[config.mk]
export PLATFORM = asap7
export DESIGN_NAME = spi_txn_arbiter
export DESIGN_NICKNAME = d
export VERILOG_FILES = /design/src/rtl/spi_txn_arbiter.sv
export SDC_FILE = /design/constraint.sdc
export NUM_CORES = 1
export LEC_CHECK = 0
export ABC_AREA = 0
export BUFFER_PORTS_ARGS = -buffer_cell BUFx4_ASAP7_75t_R
export CAP_MARGIN = 20
export CORE_MARGIN = 1
export CORE_UTILIZATION = 46
export CORNER = TC
export CTS_CLUSTER_SIZE = 30
export DETAILED_ROUTE_END_ITERATION = 6
export PLACE_DENSITY = 0.88
export SYNTH_ARGS = -nofsm -noshare
export SYNTH_HDL_FRONTEND = slang
export SYNTH_SLANG_ARGS = --single-unit
[constraint.sdc]
# times in ps, capacitances in fF
create_clock -name clk -period 250 [get_ports clk]
set_input_delay 50 -clock clk [delete_from_list [all_inputs] [get_ports clk]]
set_output_delay 50 -clock clk [all_outputs]
set_load 1 [all_outputs]
[src/rtl/spi_txn_arbiter.sv]
`default_nettype none
// ============================================================================
// Module   : spi_txn_arbiter
// Purpose  : Round-robin arbiter that shares one SPI master engine among
//            NREQ requesters. It grants one requester at a time, drives that
//            requester's chip select, programs the master's mode and tx byte,
//            launches the transfer, waits for completion and returns the
//            received byte with a one-cycle done pulse. All chip selects are
//            held high for a guard gap between transfers.
// Revision : 1.0 - initial release
// ============================================================================
module spi_txn_arbiter #(
    parameter int NREQ      = 4,
    parameter int DW        = 8,
    parameter int GUARD_CYC = 2
) (
    input  logic               clk,
    input  logic               rst,
    input  logic [NREQ-1:0]    req,
    input  logic [NREQ-1:0]    req_cpol,
    input  logic [NREQ-1:0]    req_cpha,
    input  logic [NREQ*DW-1:0] req_data,
    output logic [NREQ-1:0]    gnt,
    output logic [NREQ-1:0]    done,
    output logic [DW-1:0]      rx_data,
    output logic [NREQ-1:0]    cs_n,
    output logic               m_start,
    output logic               m_cpol,
    output logic               m_cpha,
    output logic [DW-1:0]      m_tx_data,
    input  logic               m_ready,
    input  logic [DW-1:0]      m_rx_data
);

    // Pointer width (at least one bit so a single-requester build still works)
    localparam int PW    = (NREQ > 1) ? $clog2(NREQ) : 1;
    // Guard counter width and terminal count; GUARD state is unused at 0
    localparam int GW    = (GUARD_CYC > 1) ? $clog2(GUARD_CYC) : 1;
    localparam int GLAST = (GUARD_CYC > 0) ? GUARD_CYC - 1 : 0;

    localparam logic [2:0] S_IDLE      = 3'd0;
    localparam logic [2:0] S_SETUP     = 3'd1;
    localparam logic [2:0] S_LAUNCH    = 3'd2;
    localparam logic [2:0] S_WAIT_BUSY = 3'd3;
    localparam logic [2:0] S_WAIT_DONE = 3'd4;
    localparam logic [2:0] S_GUARD     = 3'd5;

    // ------------------------------------------------------------------------
    // State and registered outputs
    // ------------------------------------------------------------------------
    logic [2:0]      state_q,  state_d;
    logic [PW-1:0]   ptr_q,    ptr_d;
    logic [GW-1:0]   guard_q,  guard_d;
    logic [NREQ-1:0] gnt_q,    gnt_d;
    logic [NREQ-1:0] done_q,   done_d;
    logic [NREQ-1:0] cs_n_q,   cs_n_d;
    logic [DW-1:0]   rx_q,     rx_d;
    logic            start_q,  start_d;
    logic            cpol_q,   cpol_d;
    logic            cpha_q,   cpha_d;
    logic [DW-1:0]   tx_q,     tx_d;

    // ------------------------------------------------------------------------
    // Round-robin selection
    // ------------------------------------------------------------------------
    logic            sel_found;
    logic [PW-1:0]   sel_idx;
    logic [NREQ-1:0] sel_oh;
    logic            sel_cpol;
    logic            sel_cpha;
    logic [DW-1:0]   sel_data;

    // Find the first active request after the last-served requester, wrapping
    always_comb begin
        int          cand;
        logic [PW-1:0] cand_idx;
        cand      = 0;
        cand_idx  = '0;
        sel_found = 1'b0;
        sel_idx   = '0;
        for (int k = 1; k <= NREQ; k++) begin
            cand     = (int'(ptr_q) + k) % NREQ;
            cand_idx = PW'(cand);
            if (!sel_found && req[cand_idx]) begin
                sel_found = 1'b1;
                sel_idx   = cand_idx;
            end
        end
    end

    // Decode the winner to one-hot and mux out its mode and tx byte
    always_comb begin
        sel_oh   = '0;
        sel_cpol = 1'b0;
        sel_cpha = 1'b0;
        sel_data = '0;
        for (int i = 0; i < NREQ; i++) begin
            if (sel_idx == PW'(i)) begin
                sel_oh[i] = 1'b1;
                sel_cpol  = req_cpol[i];
                sel_cpha  = req_cpha[i];
                sel_data  = req_data[i*DW +: DW];
            end
        end
    end

    // ------------------------------------------------------------------------
    // Transaction sequencer: next-state and next-output logic
    // ------------------------------------------------------------------------
    // Mode/data registers only load in IDLE so the master sees a stable
    // configuration for the whole time a chip select is low.
    always_comb begin
        state_d = state_q;
        ptr_d   = ptr_q;
        guard_d = guard_q;
        gnt_d   = gnt_q;
        cs_n_d  = cs_n_q;
        rx_d    = rx_q;
        cpol_d  = cpol_q;
        cpha_d  = cpha_q;
        tx_d    = tx_q;
        done_d  = '0;
        start_d = 1'b0;

        case (state_q)
            S_IDLE: begin
                if (sel_found) begin
                    gnt_d   = sel_oh;
                    cs_n_d  = ~sel_oh;
                    cpol_d  = sel_cpol;
                    cpha_d  = sel_cpha;
                    tx_d    = sel_data;
                    ptr_d   = sel_idx;
                    state_d = S_SETUP;
                end
            end

            // At least one cycle here lets sclk settle to the new polarity
            S_SETUP: begin
                if (m_ready) begin
                    start_d = 1'b1;
                    state_d = S_LAUNCH;
                end
            end

            S_LAUNCH: begin
                state_d = S_WAIT_BUSY;
            end

            // Wait for the master to acknowledge the launch by going busy
            S_WAIT_BUSY: begin
                if (!m_ready) begin
                    state_d = S_WAIT_DONE;
                end
            end

            S_WAIT_DONE: begin
                if (m_ready) begin
                    rx_d    = m_rx_data;
                    done_d  = gnt_q;
                    gnt_d   = '0;
                    cs_n_d  = '1;
                    guard_d = '0;
                    state_d = (GUARD_CYC == 0) ? S_IDLE : S_GUARD;
                end
            end

            // Chip selects stay high; requests are not looked at here
            S_GUARD: begin
                if (guard_q == GW'(GLAST)) begin
                    guard_d = '0;
                    state_d = S_IDLE;
                end else begin
                    guard_d = guard_q + GW'(1);
                end
            end

            default: begin
                state_d = S_IDLE;
            end
        endcase
    end

    // Register all state; reset abandons any transfer without a done pulse
    always_ff @(posedge clk) begin
        if (rst) begin
            state_q <= S_IDLE;
            ptr_q   <= PW'(NREQ - 1);
            guard_q <= '0;
            gnt_q   <= '0;
            done_q  <= '0;
            cs_n_q  <= '1;
            rx_q    <= '0;
            start_q <= 1'b0;
            cpol_q  <= 1'b0;
            cpha_q  <= 1'b0;
            tx_q    <= '0;
        end else begin
            state_q <= state_d;
            ptr_q   <= ptr_d;
            guard_q <= guard_d;
            gnt_q   <= gnt_d;
            done_q  <= done_d;
            cs_n_q  <= cs_n_d;
            rx_q    <= rx_d;
            start_q <= start_d;
            cpol_q  <= cpol_d;
            cpha_q  <= cpha_d;
            tx_q    <= tx_d;
        end
    end

    assign gnt       = gnt_q;
    assign done      = done_q;
    assign rx_data   = rx_q;
    assign cs_n      = cs_n_q;
    assign m_start   = start_q;
    assign m_cpol    = cpol_q;
    assign m_cpha    = cpha_q;
    assign m_tx_data = tx_q;

endmodule
`default_nettype wire

==> results of run 1 <==
## repair_timing
action / in CTS / in global routing
setup buffers: 2 / 0
resized for setup: 1 / 1
gates cloned: 1 / 0
setup endpoints to repair: 15 / 19
pin swaps: 6 / 1
## path summary, 6_finish.rpt
kind              slack, ps                   endpoint  cells after the start                  start
setup / recovery        -40  m_tx_data[6]$_SDFFE_PP0P_                      8  ptr_q[1]$_SDFFE_PP1P_
hold / removal           20    state_q[2]$_SDFFE_PP0P_                      2                    rst
hold reg to reg          51         done[2]$_SDFF_PP0_                      1    gnt[2]$_SDFFE_PP0P_
setup reg to reg        -40  m_tx_data[6]$_SDFFE_PP0P_                      8  ptr_q[1]$_SDFFE_PP1P_
## Yosys cell counts, drive strengths merged
library cell / instances / area, sq um
AOI21: 1 / 0.117
BUF: 13 / 1.28
DFFHQN: 37 / 10.8
OAI21: 1 / 0.117
NOR2: 7 / 0.612
AOI221: 2 / 0.408
INV: 41 / 1.81
OR2: 6 / 0.525
AO21: 34 / 2.97
NAND2: 6 / 0.525
AND2: 38 / 3.32
AO22: 1 / 0.146
OA211: 22 / 2.57
AO221: 1 / 0.160
OR3: 14 / 1.22
OA21: 15 / 1.53
AND3: 6 / 0.525
AO32: 2 / 0.233
OR4: 2 / 0.204
## critical path, cell delays in order (launching register included)
cell and delay [ps]:
DFFHQNx1 72, AND2x2 28, AO21x1 21, BUFx3 20, AOI221x1 17, BUFx6f 32, AND2x2 27, OR3x1 28
OA211x2 36
## sequential cells by signal, indices dropped and copies added (netlist names)
register / cells
m_cpol: 1
cs_n: 4
rx_data: 8
m_tx_data: 8
state_q: 3
gnt: 4
m_cpha: 1
guard_q: 1
m_start: 1
ptr_q: 2
done: 4
## metal layers
layer	vias to the layer above	GRT usage, %
M7	-	0
M6	0	0
M5	0	3.41
M4	43	4.71
M3	167	18.1
M2	1298	14.8
M1	1043	-
## cell type report
cell class                 count  area share [%]
clock buffer                   7            1.34
multi-input combinational    159            37.2
sequential                    37            26.1
timing repair buffer         111            26.9
inverter                      41            4.37
tap                           58            4.09
## power by group
group	leakage, nW	switching [mW]	internal [mW]	total (mW)
Sequential	8.21	0.00741	0.201	0.209
Clock	0.546	0.0543	0.0316	0.0859
Combinational	32.7	0.0816	0.123	0.204
## logic make-up (layout without fill, tap and decap cells)
kind of cell / after synthesis / count (layout)
simple gates: 79 / 79
buf+inv: 54 / 159
flops: 37 / 37
compound gates: 79 / 80
==> metrics.txt, run 1 <==
H-tree depth=2; vias in the first global route=2627; die footprint=99.0 sq um; leakage power=41.5 nW; clk slew on worst S/H paths=33 ps; Place WS=-43.1 ps; warnings from Yosys=1; compound-gate portion of the synthesized area=28.4%; Top Layer Used=M5; status=finished with violations; RSZ-0062 raised after global routing=yes; DRC errors left=0; design area=41.4 sq um; Sum Neg Setup Slack=-450 ps; Power, Total=499 uW; fraction of synthesized cell area in xor and xnor cells=0%; Slew @ Worst Pin=47.3 ps; die width=9.95 um; M4 wire length=81 um; number of DRC markers in iteration 0=44; M3 wire length=325 um; Worst Skew=4.55 ps; IO buf count=85; post-route M2 wirelength=216 um; DR vias=2551; pin count of the biggest net entering global routing=25; Max Root-Sink Buffers=2; # diodes=0; simple-gate share of the synthesized area=23.9%; CTS root buf=BUFx2; Syn-to-layout area delta=42.3%; post-synth cell types=22; Cells after Synth=249; CTS buffer count=5; area of the multi-input gates=15.4 sq um; All-Layer GR Usage=8.42%; fillers=320; max-cap violation count=0; chip height=9.95 um; proportion of layout cells with a drive suffix above 1=57.2%; most common cell after layout, fill and taps aside=BUFx4; failing checks=negative setup slack; worst slew margin relative to its limit=85.2%; Hold Fails Final Rpt=0; Register Area=10.8 sq um; mean area per synthesized cell=0.117 sq um; final setup violation count=18; maximum VDD drop=3.26 mV; HP Class=input pin to flop; post-synthesis sequential area ratio=37.1%; Mapped Nets=304; Post-CTS Hold Buffers=0; core area=61.7 sq um; TritonCTS Sinks=37; final cell utilization of the core=67.0%; kind of end point of the critical path=flop; Initial Utilization=47.1%; WHS=19.7 ps; period utilization=116%; RePlAce Congestion=0.527; WL/cell=1.60 um; CP arrival=340 ps; vias per cell=6.18; Final Max Tran Viols=0; TritonCTS clock tree=done; CP Class=flop to flop; first-pass GRT wire length=1.08 mm; Pwr Density=12100 nW/um^2; dpl hpwl=513 um; non-filler instance count after layout=413; cell row count=29; critical path launch point type=flop; final WL=659 um; main combinational cell family by area after synthesis=compound AO/OA/AOI/OAI gates; placed cell areas=40.4 sq um; fmax=3.45 GHz; # IOs=86; nets=410; fin crit period=290 ps; Routed Antenna Nets=0; Clk Latency, worst-skew pair=52 ps; most frequent cells in the layout=BUFx4 (85), INVx1 (40), AND2x2 (37), DFFHQNx1 (37), AO21x1 (34); Critical Path RT=300 ps; placed cells=403; adder-cell area share of the yosys netlist=0%; Yosys reg bits=37; GR Overflow Total=0; CP max FO=24; worst setup margin=-39.8 ps; TritonRoute pass-1 iters=4; Netlist Area Pre-Place=29.1 sq um
Power figures use the tool's default switching activity.
==> run 2, diff against run 1 <==
- CELL_PAD_IN_SITES_DETAIL_PLACEMENT: unset -> 0
- CELL_PAD_IN_SITES_GLOBAL_PLACEMENT: unset -> 1
- CORE_MARGIN: 1 -> 0.5
- CORE_UTILIZATION: 46 -> 34
==> run 2 against run 1 <==
  * Count of clock-buffer cells in the layout fell by 1
  * Critical path type unchanged
  * Clock power rose by 18%
  * Cell area rose by 2.1%
  * Sequential share of layout area fell by 0.54 points
  * The flow still finishes with violations (negative setup slack)
  * Sequential cell count did not move
  * Via count fell by 0.63%
==> metrics.txt, run 2 (synthesis gave the netlist of run 1 again) <==
status=finished with violations; failing checks=negative setup slack; cell row count=34; design area=42.3 sq um; vias in the first global route=2490; Flop pwr share=40.0%; H-tree depth=2; first-pass GRT wire length=1.06 mm; Sum Neg Setup Slack=-327 ps; RSZ-0062 raised after global routing=yes; # diodes=0; IO buf count=85; Critical Path RT=302 ps; vias per cell=5.95; clock network power share=19.3%; CTS root buf=BUFx2; placed cells=409; Sw Pwr=151 uW; cell internal pwr=370 uW; CP max FO=12; final setup violation count=17; non-filler instance count after layout=426; worst r2r src=ptr_q[1]$_SDFFE_PP1P_; area of the multi-input gates=15.6 sq um; R2R cell count=7; Hold Path End=state_q[2]$_SDFFE_PP0P_; CTS buffer count=5; DRC errors left=0; Final Max Tran Viols=0; Clk Latency, worst-skew pair=53 ps; placed cell areas=40.3 sq um; period utilization=110%; hold path cells=2; proportion of layout cells with a drive suffix above 1=58.1%; critical hold path startpoint=rst; Pwr Density=12300 nW/um^2; switching share of power=29.0%; final cell utilization of the core=50.1%; most common cell after layout, fill and taps aside=BUFx4; Initial Utilization=34.5%; WL/cell=1.54 um; HP Class=input pin to flop; fillers=450; nets=412; Hold Fails Final Rpt=0; All-Layer GR Usage=8.13%; Syn-to-layout area delta=45.3%; CP arrival=328 ps; post-route M2 wirelength=246 um; number of DRC markers in iteration 0=24; Max Root-Sink Buffers=2; Place WS=-47.6 ps; Routed Antenna Nets=0; maximum VDD drop=4.05 mV; dpl hpwl=464 um; die footprint=105 sq um; Post-CTS Hold Buffers=0; TritonCTS Sinks=37; worst setup margin=-26.1 ps; Worst Skew=4.58 ps; kind of end point of the critical path=flop; flop-to-flop setup slack=-26 ps; worst slew margin relative to its limit=79.8%; Slew @ Worst Pin=64.5 ps; GR Overflow Total=0; WHS=19.0 ps; M4 wire length=64 um; Register Area=10.8 sq um; M3 wire length=319 um; DR vias=2535; max-cap violation count=0; most frequent cells in the layout=BUFx4 (85), INVx1 (40), AND2x2 (38), DFFHQNx1 (37), AO21x1 (33); Power, Total=522 uW; critical path launch point type=flop; leakage power=42.2 nW; r2r endpoint=m_tx_data[7]$_SDFFE_PP0P_; fin crit period=276 ps; share of total power in combinational logic=40.7%; pin count of the biggest net entering global routing=17; TritonCTS clock tree=done; TritonRoute pass-1 iters=3; die width=10.2 um; clk slew on worst S/H paths=35 ps; core area=84.3 sq um; RePlAce Congestion=0.523; chip height=10.2 um; CP Class=flop to flop; # IOs=86; fmax=3.62 GHz; final WL=654 um
run 2: cell types whose count changed in the layout (fill, tap and decap cells not counted), sizes merged:
cell and delta:
AO221 +1, INV +2
run 2: timing repair:
action | CTS | global route
pin swaps | 8 | 4
gates cloned | 4 | 0
setup buffers | 5 | 0
endpoints found under the hold margin | 0 | 0
gates resized for setup | 5 | 1
endpoints found under the setup margin | 15 | 31
run 2: critical path: stages (launching register included):
cell and delay [ps]:
DFFHQNx1 71, INVx2 22, AO21x2 29, AOI221x1 30, BUFx6f 34, AND2x2 22, OR3x1 28, OA211x2 37
run 2: worst max path at each step:
stage / from / to / slack (ps) / depth (start not counted)
global route: ptr_q[1]$_SDFFE_PP1P_ / m_tx_data[6]$_SDFFE_PP0P_ / -34 / 7
CTS: ptr_q[1]$_SDFFE_PP1P_ / m_tx_data[7]$_SDFFE_PP0P_ / -25 / 7
floorplan: ptr_q[1]$_SDFFE_PP1P_ / m_cpha$_SDFFE_PP0P_ / -11 / 7
finish: ptr_q[1]$_SDFFE_PP1P_ / m_tx_data[7]$_SDFFE_PP0P_ / -26 / 7
global placement: req[3] / m_tx_data[7]$_SDFFE_PP0P_ / -45 / 7
detailed placement: req[3] / m_tx_data[7]$_SDFFE_PP0P_ / -48 / 7
run 2: power by group through the flow:
stage | Sequential, mW | Clock (mW) | Combinational, mW
2_1_floorplan | 0.217 | 0 | 0.132
3_3_place_gp | 0.216 | 0 | 0.195
3_5_place_dp | 0.216 | 0 | 0.196
4_1_cts | 0.208 | 0.102 | 0.214
5_1_grt | 0.209 | 0.108 | 0.222
6_report | 0.208 | 0.101 | 0.212
run 2: final cells by class:
| cell class | instances | area share, % |
|---|---|---|
| repair buffers | 112 | 26.8 |
| inverters | 41 | 4.28 |
| multi-input cells | 160 | 37.0 |
| clock buffers | 6 | 1.35 |
| flip-flops and latches | 37 | 25.5 |
| well taps | 68 | 4.69 |
| clock inverters | 2 | 0.345 |
run 2: metal layers:
layer  track usage [%]  part of all wire (%)  up-vias
M6                   0                     0        0
M7                   0                     0        -
M1                   -                     -     1052
M2                16.5                    38     1278
M3                16.9                    49      155
M5                2.58                   3.4        0
M4                3.41                   9.8       50
==> run 3, diff against run 2 <==
- PLACE_DENSITY: 0.88 -> unset
- PLACE_DENSITY_LB_ADDON: unset -> 0.12
==> run 3 against run 2 <==
  * The run still ends with negative setup slack unresolved
  * Die area unchanged
  * Worst hold slack better by 0.99 ps
  * Register-to-register slack worse by 13 ps
  * First-iteration DRC count up 83%
  * Routed wire length down 4.0%
  * Sequential cell count unchanged
  * Non-clock buffer count up 2
  * Maximum frequency down 4.4%
  * Combinational power about the same
  * Critical path depth up 1
  * Global-route usage down 0.23 points
  * Worst setup slack worse by 13 ps
  * Critical path type unchanged
  * Critical endpoint is now m_cpol$_SDFFE_PP0P_
  * Largest cell class unchanged
==> metrics.txt, run 3 (synthesis gave the netlist of run 1 again) <==
status=finished with violations; failing checks=negative setup slack; Pwr Density=12000 nW/um^2; # IOs=86; core area=84.3 sq um; WHS=19.9 ps; Critical Path RT=300 ps; All-Layer GR Usage=7.90%; DR vias=2397; DRC errors left=0; critical hold path startpoint=rst; Routed Antenna Nets=0; vias in the first global route=2441; Sum Neg Setup Slack=-396 ps; first-pass GRT wire length=1.03 mm; IO buf count=85; Place WS=-42.1 ps; fillers=487; max-cap violation count=0; die footprint=105 sq um; Worst Skew=4.45 ps; worst slew margin relative to its limit=79.0%; critical path launch point type=flop; RSZ-0062 raised after global routing=yes; Syn-to-layout area delta=44.4%; Clk Latency, worst-skew pair=52 ps; r2r endpoint=m_cpol$_SDFFE_PP0P_; worst r2r src=ptr_q[1]$_SDFFE_PP1P_; TritonRoute pass-1 iters=2; Max Root-Sink Buffers=2; WL/cell=1.47 um; most common cell after layout, fill and taps aside=BUFx4; CP arrival=338 ps; pin count of the biggest net entering global routing=25; fin crit period=289 ps; kind of end point of the critical path=flop; final setup violation count=17; Final Max Tran Viols=0; clk slew on worst S/H paths=34 ps; placed cells=413; Slew @ Worst Pin=67.1 ps; dpl hpwl=472 um; R2R cell count=8; number of DRC markers in iteration 0=44; period utilization=115%; TritonCTS clock tree=done; # diodes=0; RePlAce Congestion=0.516; HP Class=input pin to flop; Hold Fails Final Rpt=0; worst setup margin=-38.6 ps; TritonCTS Sinks=37; Hold Path End=state_q[2]$_SDFFE_PP0P_; proportion of layout cells with a drive suffix above 1=57.5%; maximum VDD drop=2.51 mV; GR Overflow Total=0; flop-to-flop setup slack=-39 ps; CTS root buf=BUFx2; CP Class=flop to flop; most frequent cells in the layout=BUFx4 (85), INVx1 (40), AND2x2 (37), DFFHQNx1 (37), AO21x1 (34); final WL=628 um; chip height=10.2 um; non-filler instance count after layout=426; Register Area=10.8 sq um; design area=42.0 sq um; placed cell areas=40.7 sq um; nets=413; Power, Total=506 uW; H-tree depth=2; area of the multi-input gates=15.4 sq um; fmax=3.46 GHz; Post-CTS Hold Buffers=0; CP max FO=24; die width=10.2 um; final cell utilization of the core=49.8%; Initial Utilization=34.5%; vias per cell=5.63; hold path cells=2; cell row count=34; CTS buffer count=5; leakage power=41.9 nW
-- run 3: worst max-delay path, cell delays in order (launching register included) --
cell and delay (ps):
DFFHQNx1 69, AND2x2 27, AO21x1 22, BUFx3 21
AOI221x1 17, BUFx6f 31, AND2x2 28, OR3x1 28
OA211x2 36
-- run 3: repair_timing --
action / CTS / global route
resized for setup: 1 / 2
setup endpoints to repair: 12 / 16
setup buffers: 1 / 4
pin swaps: 2 / 2
gates cloned: 1 / 0
-- run 3: final cells by class --
class	count	area share, %
multi-input cells	159	36.7
repair buffers	114	27.3
flip-flops and latches	37	25.7
well taps	68	4.72
inverters	41	4.31
clock buffers	7	1.32
-- run 3: worst max-delay path by stage --
stage                                     start                   endpoint
after floorplan           ptr_q[1]$_SDFFE_PP1P_        m_cpha$_SDFFE_PP0P_
after global placement                   req[1]  m_tx_data[6]$_SDFFE_PP0P_
after detailed placement                 req[1]        m_cpol$_SDFFE_PP0P_
after CTS                 ptr_q[1]$_SDFFE_PP1P_        m_cpha$_SDFFE_PP0P_
after global routing      ptr_q[1]$_SDFFE_PP1P_        m_cpha$_SDFFE_PP0P_
final                     ptr_q[1]$_SDFFE_PP1P_        m_cpol$_SDFFE_PP0P_
-- run 3: report_power, final --
part | internal (mW) | leakage [nW] | switching (mW) | total [mW]
combinational | 0.128 | 33.2 | 0.0822 | 0.210
clock | 0.0317 | 0.546 | 0.0558 | 0.0874
sequential | 0.201 | 8.21 | 0.00702 | 0.208
total | 0.361 | 41.9 | 0.145 | 0.506
-- run 3: per-layer routing --
layer / up-vias / routed length [um] / global-route usage [%]
M7: - / 0 / 0
M6: 0 / 0 / 0
M5: 0 / 29 / 3.16
M4: 44 / 47 / 3.25
M3: 105 / 306 / 16.1
M2: 1199 / 244 / 15.9
M1: 1049 / - / -
